--- src/rtl/sema_mailbox.sv ---
// sema_mailbox: two independent 1-bit show-ahead FIFOs between the bit unit and the byte unit,
// with occupancy counts and shared sticky overflow/underflow flags.
module sema_fifo #(
    parameter int DEPTH = 4,
    parameter int CW    = $clog2(DEPTH) + 1
) (
    input  logic          clk,
    input  logic          rstn,
    input  logic          push,
    input  logic          din,
    input  logic          pop_req,
    output logic          valid,
    output logic          head,
    output logic          full,
    output logic [CW-1:0] count,
    output logic          ov_evt
);
    localparam int AW = $clog2(DEPTH);
    logic [DEPTH-1:0] mem;
    logic [AW-1:0]    wr_ptr;
    logic [AW-1:0]    rd_ptr;
    logic             pop;
    logic             push_ok;
    // A push into a full FIFO is only accepted when a pop frees the slot on the same edge.
    always_comb begin
        valid   = count != '0;
        full    = count == CW'(DEPTH);
        pop     = valid & pop_req;
        push_ok = push & (~full | pop);
        head    = valid ? mem[rd_ptr] : 1'b0;
        ov_evt  = push & full & ~pop;
    end
    always_ff @(posedge clk or negedge rstn) begin
        if (!rstn) begin
            mem    <= '0;
            wr_ptr <= '0;
            rd_ptr <= '0;
            count  <= '0;
        end else begin
            if (push_ok) begin
                mem[wr_ptr] <= din;
                wr_ptr      <= wr_ptr + AW'(1);
            end
            if (pop)
                rd_ptr <= rd_ptr + AW'(1);
            count <= count + CW'(push_ok) - CW'(pop);
        end
    end
endmodule

module sema_mailbox #(
    parameter int DEPTH = 4,
    parameter int CW    = $clog2(DEPTH) + 1
) (
    input  logic          clk,
    input  logic          rstn,
    output logic          byte_valid_o,
    output logic          byte_data_o,
    input  logic          byte_ready_i,
    output logic          byte_is_empty_o,
    input  logic          byte_write_i,
    input  logic          byte_data_i,
    input  logic          bit_write_i,
    input  logic          bit_data_i,
    output logic          bit_full_o,
    output logic          bit_valid_o,
    output logic          bit_data_o,
    input  logic          bit_read_i,
    output logic [CW-1:0] up_count_o,
    output logic [CW-1:0] dn_count_o,
    input  logic          clear_flags_i,
    output logic          overflow_o,
    output logic          underflow_o
);
    logic up_ov;
    logic dn_ov;
    logic dn_full;
    logic uf_evt;
    sema_fifo #(.DEPTH(DEPTH), .CW(CW)) u_up (
        .clk     (clk),
        .rstn    (rstn),
        .push    (bit_write_i),
        .din     (bit_data_i),
        .pop_req (byte_ready_i),
        .valid   (byte_valid_o),
        .head    (byte_data_o),
        .full    (bit_full_o),
        .count   (up_count_o),
        .ov_evt  (up_ov)
    );
    sema_fifo #(.DEPTH(DEPTH), .CW(CW)) u_dn (
        .clk     (clk),
        .rstn    (rstn),
        .push    (byte_write_i),
        .din     (byte_data_i),
        .pop_req (bit_read_i),
        .valid   (bit_valid_o),
        .head    (bit_data_o),
        .full    (dn_full),
        .count   (dn_count_o),
        .ov_evt  (dn_ov)
    );
    // The byte unit holds ready as a level, so only the bit unit's read can underflow.
    always_comb begin
        byte_is_empty_o = ~dn_full;
        uf_evt          = bit_read_i & ~bit_valid_o;
    end
    always_ff @(posedge clk or negedge rstn) begin
        if (!rstn) begin
            overflow_o  <= 1'b0;
            underflow_o <= 1'b0;
        end else begin
            overflow_o  <= up_ov | dn_ov | (overflow_o & ~clear_flags_i);
            underflow_o <= uf_evt | (underflow_o & ~clear_flags_i);
        end
    end
endmodule

--- config.mk ---
export PLATFORM = ihp-sg13g2
export DESIGN_NAME = sema_mailbox
export DESIGN_NICKNAME = d
export VERILOG_FILES = /design/src/rtl/sema_mailbox.sv
export SDC_FILE = /design/constraint.sdc
export NUM_CORES = 1
export LEC_CHECK = 0
export ABC_CLOCK_PERIOD_IN_PS = 1900
export BUFFER_PORTS_ARGS = -buffer_cell sg13g2_buf_2
export CAP_MARGIN = 25
export CORE_AREA = 18 18 81 84
export CTS_CLUSTER_SIZE = 5
export DETAILED_ROUTE_END_ITERATION = 10
export DIE_AREA = 0 0 99 102
export PLACE_DENSITY = 0.86
export SKIP_CTS_REPAIR_TIMING = 1
export SYNTH_ARGS = -nofsm -noshare
export SYNTH_HDL_FRONTEND = slang
export SYNTH_SLANG_ARGS = --single-unit
--- constraint.sdc ---
create_clock -name clk -period 1.9 [get_ports clk]
set_input_delay 0.19 -clock clk [delete_from_list [all_inputs] [get_ports clk]]
set_output_delay 0.19 -clock clk [all_outputs]
set_load 0.05 [all_outputs]
# Word level (Yosys, flattened, before mapping)
# Index checks and enable logic that the tools add are counted.
totals:
  memories: 0
  latch_bits: 0
  ramBits: 0
  word_cells: 64
  out_inout_bits: 14
  romBits: 0
  in_bits: 9
  regBits: 24
classes:
  reduce_logical: 4
  bitwise_logic: 22
  n_mul: 0
  muxes: 12
  n_lt_le_gt_ge: 6
  shift: 0
  div_mod_pow: 0
  n_eq_ne: 2
  add_sub_neg: 8
op_table:
  columns: ["op", "n"]
  rows:
  - ["< comparator 2 x 3 -> 1 bit (second input constant)", 4]
  - ["bitwise AND 1 bit", 11]
  - ["adder 2 x 1 -> 2 bit (second input constant)", 4]
  - ["bitwise mux 4 bit", 2]
  - ["adder 3 x 1 -> 3 bit", 2]
  - ["equality test 3 bit (second input constant)", 2]
  - ["two-way mux 1 bit", 6]
  - ["inverter 1 bit", 6]
  - ["nonzero test 3 bit", 2]
  - ["subtractor 3 x 1 -> 3 bit", 2]
  - ["bitwise OR 1 bit", 5]
  - ["binary-select mux 1 bit (select 2 bit)", 2]
  - ["demux 1 bit (select 2 bit)", 2]
  - [">= comparator 2 x 1 -> 1 bit (second input constant)", 2]
  - ["logical AND 1 bit", 2]

# Logic depth before layout (Yosys ltp)
# Gate-level depths: netlist of the first run.
depth:
  depth_word: 6
  mapped_depth: 6
  depth_no_buf: 5

# Cells and area by module
# A second synthesis of the first run with hierarchy kept.
hier_totals:
  cells_unflattened: 123
  hier_area_um2: 2260.7
modules_own_cells:
  columns: ["module", "instances", "area_per_inst_um2", "cells_each", "seq_area_each_um2"]
  rows:
  - ["sema_fifo", 2, 1055.9, 57, 538.9]
  - ["sema_mailbox", 1, 148.8, 9, 98.0]

# Least setup slack after synthesis of the first run
# Ideal clock, no wire load.
synth_timing:
  path_type: "register to output"
  start: "reg u_dn.count[0]"
  end: "out bit_data_o"
  arrival_ps: 1101
  slack_ps: 609
  n_path_buf: 1
  t_required_ps: 1710
  stages_incl_launch_ff: 6
  path_cell_list: "dfrbpq_1 -> buf_8 -> or2_1 -> nor2_1 -> inv_1 -> and2_1"
synth_between:
  elab_chain_cells: 2
synth_rtl:
  columns: ["element", "line", "text"]
  rows:
  - ["start, declared", "15", "output logic [CW-1:0] count,"]
  - ["start signal, assigned", "46", "count <= count + CW'(push_ok) - CW'(pop);"]
  - ["nonzero test 3 bit", "26", "valid = count != '0;"]
  - ["named net bit_valid_o", "66", "output logic bit_valid_o,"]
  - ["two-way mux 1 bit", "30", "head = valid ? mem[rd_ptr] : 1'b0;"]
  - ["end, declared", "67", "output logic bit_data_o,"]
# The timed path passes the listed nets, and every way through them passes these cells.

# Worst setup path after layout of the first run
layout_timing:
  start: "reg u_dn.count[1]"
  end: "out bit_data_o"
layout_between:
  elab_chain_cells: 2
layout_rtl:
  columns: ["element", "line"]
  rows:
  - ["nonzero test 3 bit", "26"]
  - ["two-way mux 1 bit", "30"]
# No other way between the ends.

==> results.txt, run 1 <==
The effective utilization at floorplan came out at 54.7%. The final weighted congestion of routability-driven global placement came out at 0.507. The count of pins on the block boundary is 23. The buffer depth of the longest clock path is 2.

Summed over its instances, the top area cell type makes up 53.6% of the synthesized netlist area. The maximum fanout count along the critical path is 8. The fraction of synthesized cell area in xor and xnor cells came out at 6.62%.

The data arrival at the endpoint of the critical path is 1.08 ns. The maximum number of pins on one net before global-route repair came out at 9. Of the post-synthesis cell area, the part taken by muxes is 10.1%.

The post-DP HPWL came out at 2810 um. The clock-pin slew reported for the worst setup and hold paths after clock tree synthesis came out at 0.06 ns. Static timing analysis puts the maximum clock frequency at 791 MHz. The final-report max-slew violation count came to 0. The growth of design area from synthesis to finish is 11.7%. The final net count came out at 157.

The DRC violations left came out at 0. The average instance area after synthesis is 19.1 um^2. The register bit count reported by yosys is 24. dfrbpq_1 is the most common cell in the netlist. 0 antenna diodes ended up in the layout. The depth of the CTS H-tree came out at 2.

The total negative slack came out at 0 ns. The ratio of cells with drive above 1 in the final layout came out at 21.9%. The number of nets in the synthesized netlist is 124. The number of max-fanout violations in the final report is 0. The number of well taps came out at 0. The run finished with clean final reports. The final count of hold timing violations is 0. The later-pin clock latency in the skew report is 0.19 ns. The post-synth design cell area is 2190 um^2. The tightest min-delay check is of the in2async type. For this design, the slowest cell found on the critical path is dfrbpq_1. Clock tree synthesis selected as its root buffer the cell buf_2. The placeable core area is 4010 um^2. The worst hold slack across all endpoints came out at 0.203 ns. The actual slew at the worst max-slew pin came out at 0.366 ns. The worst slack at placement came out at 0.787 ns. In this run the tightest slew margin relative to its limit is 85.4%.

The initial antenna violation count was 0. The die covers 10100 um^2. STA classifies the critical path startpoint as a register.

The residual overflow from global routing is 0. The static leakage power is 110 nW. The detailed router's first-iteration violation count came out at 60. The end-of-flow core utilization is 61.1%.

In this run the core area contains 17 standard-cell rows. For this design, the sink count on the clock tree is 24. The count of nets left with antenna violations once routing finished came out at 0. The number of instances in the synthesized netlist is 115.

The tool flagged a number of max-cap violations equal to 0. The post-route total power is 2.10 mW. TritonCTS built the clock tree. The via density per instance is 6.15. At the worst endpoint, the required time is 1.71 ns. The y dimension of the die came out at 102 um.

The power density over the cells is 855 nW/um^2. The global-route wire length before repair is 5760 um. The share of the Yosys chip area taken by registers is 53.6%.

The number of global-route vias before repair came out at 922. The worst setup path is of the reg2out kind. Dividing the detail-routed wire length by the instance count gives 24.0 um. The global router's overall resource usage is 5.31%.

The number of buffers added by the clock tree synthesis step came out at 5. Ranked by total cell area, the synthesized netlist is headed by dfrbpq_1 (54%), mux2_1 (6.6%), xnor2_1 (5.3%). The delay of the slowest cell on the worst path is 0.25 ns. The basic-gate share of the synthesized area counting and, or, nand and nor cells came out at 19.9%. The cell type with the largest total area after synthesis is dfrbpq_1. The total routed wirelength came out at 3500 um. Among all flip-flop cells after synthesis, the most frequent one is dfrbpq_1. The length of the first detailed-routing pass in iterations came out at 4. The final setup slack of the worst path came out at 0.635 ns. The unique cell type count in the Yosys netlist came out at 26. The number of port buffers came out at 22. The number of warnings printed during yosys synthesis came out at 1. By count the netlist is led by dfrbpq_1 (24), inv_1 (9), nand2_1 (9), mux2_1 (8), xnor2_1 (8). Across all layers, the routed design uses 898 vias. By area, the combinational part of the netlist is dominated by simple AND/OR/NAND/NOR gates. The number of endpoints failing setup at the final stage is 0. The die is 99 um wide.

The minimum period implied by the final worst setup slack is 1.27 ns. The worst setup skew after layout came out at 0.00128 ns. STA classifies the critical path endpoint as an output pin. The worst voltage drop across the vdd grid came out at 4.39 mV. The signal on the critical path passes through or2_1, nor2_1, inv_1, and2_1, buf_2.

The compound-cell area share of the yosys netlist is 6.20%. After layout, the worst path uses 66.6% of the clock period. Setup repair after global routing left no endpoint under its margin.
## worst paths after layout
kind / cells after the start / start / slack (ns) / to
min: 1 / rstn / 0.20 / u_dn.mem[1]$_DFFE_PN0P_
min reg2reg: 1 / u_dn.rd_ptr[1]$_DFFE_PN0P_ / 0.31 / u_dn.rd_ptr[1]$_DFFE_PN0P_
max reg2reg: 4 / u_up.count[2]$_DFF_PN0_ / 0.79 / u_up.mem[3]$_DFFE_PN0P_
max in group asynchronous: 3 / rstn / 1.22 / underflow_o$_DFF_PN0_
max: 5 / u_dn.count[1]$_DFF_PN0_ / 0.63 / bit_data_o
min in group clk: 2 / byte_data_i / 0.20 / u_dn.mem[2]$_DFFE_PN0P_
## layer usage
layer	wire, um	vias up	global-route usage [%]
Metal5	0	-	0
Metal4	78	0	0
Metal3	1480	20	7.92
Metal2	1950	399	13.9
Metal1	-	479	-
## cells in the final DEF, fill, tap and decap left out, types with 4 or more instances in the layout
| cell | n |
|---|---|
| inv_1 | 9 |
| mux2_1 | 8 |
| nor2_1 | 4 |
| buf_2 | 27 |
| nor3_1 | 6 |
| nand2_1 | 9 |
| xnor2_1 | 8 |
| nand3_1 | 4 |
| buf_1 | 6 |
| nor2b_1 | 4 |
| o21ai_1 | 6 |
| dfrbpq_1 | 24 |
| a21oi_1 | 5 |
| nand2b_1 | 5 |
## flip-flops by register name, indices dropped and copies added, names as in the netlist
name	flops
u_dn.mem	4
u_up.mem	4
u_dn.count	3
u_up.count	3
u_dn.rd_ptr	2
u_dn.wr_ptr	2
u_up.rd_ptr	2
u_up.wr_ptr	2
overflow_o	1
underflow_o	1
## cell families after synthesis
logic type | after synthesis
muxes | 10
DFF | 24
and+or+nand+nor | 46
AOI/OAI and AO/OA | 14
xor gates and xnor gates | 10
buffers and inverters | 11
## critical path: cells and delay by family (launching register included)
kind / cells / cell delay [ns]
buf+inv: 2 / 0.25
simple gates: 3 / 0.37
flops: 1 / 0.25
## where the power goes
part	internal [mW]	switching, mW
clock	0.0526	0.0953
sequential	1.01	0.135
combinational	0.331	0.468
total	1.40	0.698
## stage by stage
| step | instances | instance area [um^2] |
|---|---|---|
| after floorplan | 115 | 2190 |
| after global placement | 141 | 2410 |
| after detailed placement | 141 | 2410 |
| after CTS | 146 | 2450 |
| after global routing | 146 | 2450 |
| final | 146 | 2450 |
## area by class of cell
cell class / instances / area [um^2]
clock buffer: 5 / 45.4
fill: 210 / 1560
inverter: 9 / 49.0
multi-input combinational: 80 / 938
sequential: 24 / 1180
timing repair buffer: 28 / 243
No activity file was read; power rests on OpenSTA's default activity.
==> run 2: changes to the inputs <==
Settings changed: ABC_CLOCK_PERIOD_IN_PS 1900 to 1240, CORE_AREA 18 18 81 84 to unset, CORE_UTILIZATION set to 55, DIE_AREA 0 0 99 102 to unset, PLACE_DENSITY 0.86 to 0.84.
Clock period 1.9 ns to 1.24 ns, I/O delays scaled along.
==> run 2 against run 1 <==
- combinational power is 55% higher
- critical path depth is the same
- flip-flop and latch count is the same
- sequential power up 53%
- register-to-register slack worse by 0.59 ns
- clock-buffer cell count unchanged
- wire length up 1.5%
- highest routed layer unchanged
- critical endpoint unchanged
- total power increased by 54%
- largest cell class unchanged
- global-route usage increased by 0.45 points
- first-iteration DRC count grew 5.0%
- cell count rose by 0.68%
- setup slack lost 0.50 ns
==> results.txt, run 2 (same netlist as run 1, synthesis figures left out) <==
The detail-routed net length per standard cell is 24.2 um. The area of the die came out at 9630 um^2. The worst hold path startpoint is bit_data_i. The placeable core area is 3800 um^2. The number of nets with antenna violations after detailed routing came out at 0. The min-delay analysis places its worst path in the category in2reg. IR analysis of the VDD net gives a maximum drop of 9.21 mV. The final count of hold timing violations came out at 0. After detailed routing, the Metal3 layer carries 1450 um of wire. In this run, CTS created clock tree buffers numbering 5. The worst setup skew after layout is 0.00406 ns. The total clock sinks is 24. The static leakage power is 96.8 nW. The worst pin sits at a relative slew slack of 87.1%. The global-route wire length before repair came out at 5790 um.

The clock period could shrink to 1.10 ns. In the final layout, the registers with the most flip-flops are u_dn.mem (4), u_up.mem (4). The startpoint identified for the worst register-to-register timing path is u_dn.count[1]$_DFF_PN0_. The cell area after placement came out at 2410 um^2. The final net count came out at 158. The post-route netlist has 23.1% of its cells at a drive strength greater than 1.

The power density over the cells came out at 1310 nW/um^2. The Metal4 wire length came out at 152 um. The required time at the endpoint of the critical path came out at 1.12 ns.

The clock reaches the later pin of the worst-skew pair after 0.20 ns. The detailed router's first-iteration violation count is 63. The number of well taps came out at 0. Hold timing on the final database bottoms out at a slack of 0.132 ns.

The cell count of the worst hold path came out at 2. The post-DP HPWL is 2860 um. The total negative slack is 0 ns. STA classifies the critical path startpoint as a register. After detailed routing, the number of vias per cell comes to 6.15. The depth of the CTS H-tree came out at 2.

The number of cells on the worst reg-to-reg path is 4. The initial antenna violation count is 0. The sum of routed wire segments on Metal2 came out at 1950 um. The length of the first detailed-routing pass in iterations came out at 4. The DRC violations left is 0. STA classifies the critical path endpoint as an output pin.

The clock-pin slew reported for the worst setup and hold paths after clock tree synthesis is 0.07 ns. The overall via count from detail_route came out at 904. The buffer depth of the longest clock path is 2.

Timing would allow up to 908 MHz. The y dimension of the die came out at 98.2 um. Once the floorplan was initialized, standard cells occupied 57.7% of the core. The total routed wirelength came out at 3550 um. The actual slew at the worst max-slew pin came out at 0.325 ns. 0 antenna diodes ended up in the layout.

At the worst endpoint, the arrival time is 0.98 ns. The maximum fanout count along the critical path came out at 8. The final setup slack of the worst path came out at 0.138 ns. The count of pins on the block boundary is 23.

Setup repair after global routing left no endpoint under its margin. Setup violations remaining at the end of the flow were counted as 0. The final weighted congestion of routability-driven global placement is 0.477.

The tree is rooted in a buf_2. The worst setup path startpoint is u_dn.count[1]$_DFF_PN0_. The floorplan step set the die width to 98.2 um. Relative to the synthesized area, the layout overhead comes to 12.3%. The critical path in this run is classified as reg2out. After layout, the worst path uses 88.8% of the clock period. The number of max-fanout violations in the final report came out at 0. The most common cell after layout, fill and taps aside is buf_2. The residual overflow from global routing came out at 0. The final-report max-slew violation count is 0.

TritonCTS built the clock tree. The global router's overall resource usage is 5.76%. Row generation in the floorplan step produced 16 rows. Leaving out fill and tap cells, the most frequent cells in the layout are buf_2 (27), dfrbpq_1 (24), nand2_1 (9). The maximum number of pins on one net before global-route repair came out at 9.

The number of global-route vias before repair is 908. The flow ran to the end, and the final reports show no timing, DRC or antenna violations. The highest metal layer carrying signal wires in the routed design is Metal4. The reported max-cap violation count came out at 0. The final instance area came out at 2460 um^2. The worst slack at placement came out at 0.250 ns. The number of port buffers is 22.
==> run 2: final timing paths <==
kind | slack, ns | end
worst min-delay path | 0.13 | u_up.mem[3]$_DFFE_PN0P_
min in group asynchronous | 0.15 | u_dn.mem[2]$_DFFE_PN0P_
worst max register to register | 0.20 | u_dn.mem[2]$_DFFE_PN0P_
max in group asynchronous | 0.80 | u_up.wr_ptr[0]$_DFFE_PN0P_
worst max-delay path | 0.14 | bit_data_o
worst min register to register | 0.30 | u_dn.rd_ptr[1]$_DFFE_PN0P_
==> run 2: metal layers <==
layer   up-vias  global-route usage (%)
Metal4        0                       0
Metal1      480                       -
Metal2      397                    16.1
Metal5        -                       0
Metal3       27                    8.01
==> run 2: through the flow <==
step / total power, mW / util, % / cells
floorplan: 2.69 / - / 115
global placement: 2.97 / 63.5 / 142
detailed placement: 3.02 / 63.5 / 142
CTS: 3.24 / 64.6 / 147
global route: 3.40 / 64.8 / 147
finish: 3.22 / 64.8 / 147
==> run 2: area by class of cell <==
cell class                 count  area (um^2)
clock buffer                   5         45.4
fill                         189         1340
inverter                       9         50.8
multi-input combinational     80          942
sequential                    24         1180
timing repair buffer          29          250
==> run 2: critical path, cell delays in order, from the launching register on <==
cell and delay [ns]:
dfrbpq_1 0.25, or2_1 0.16, nor2_2 0.10, inv_2 0.06
and2_1 0.07, buf_2 0.13
==> run 2: report_power, final <==
| part | internal, mW | switching (mW) |
|---|---|---|
| Sequential | 1.55 | 0.201 |
| Clock | 0.0806 | 0.148 |
| Combinational | 0.512 | 0.728 |
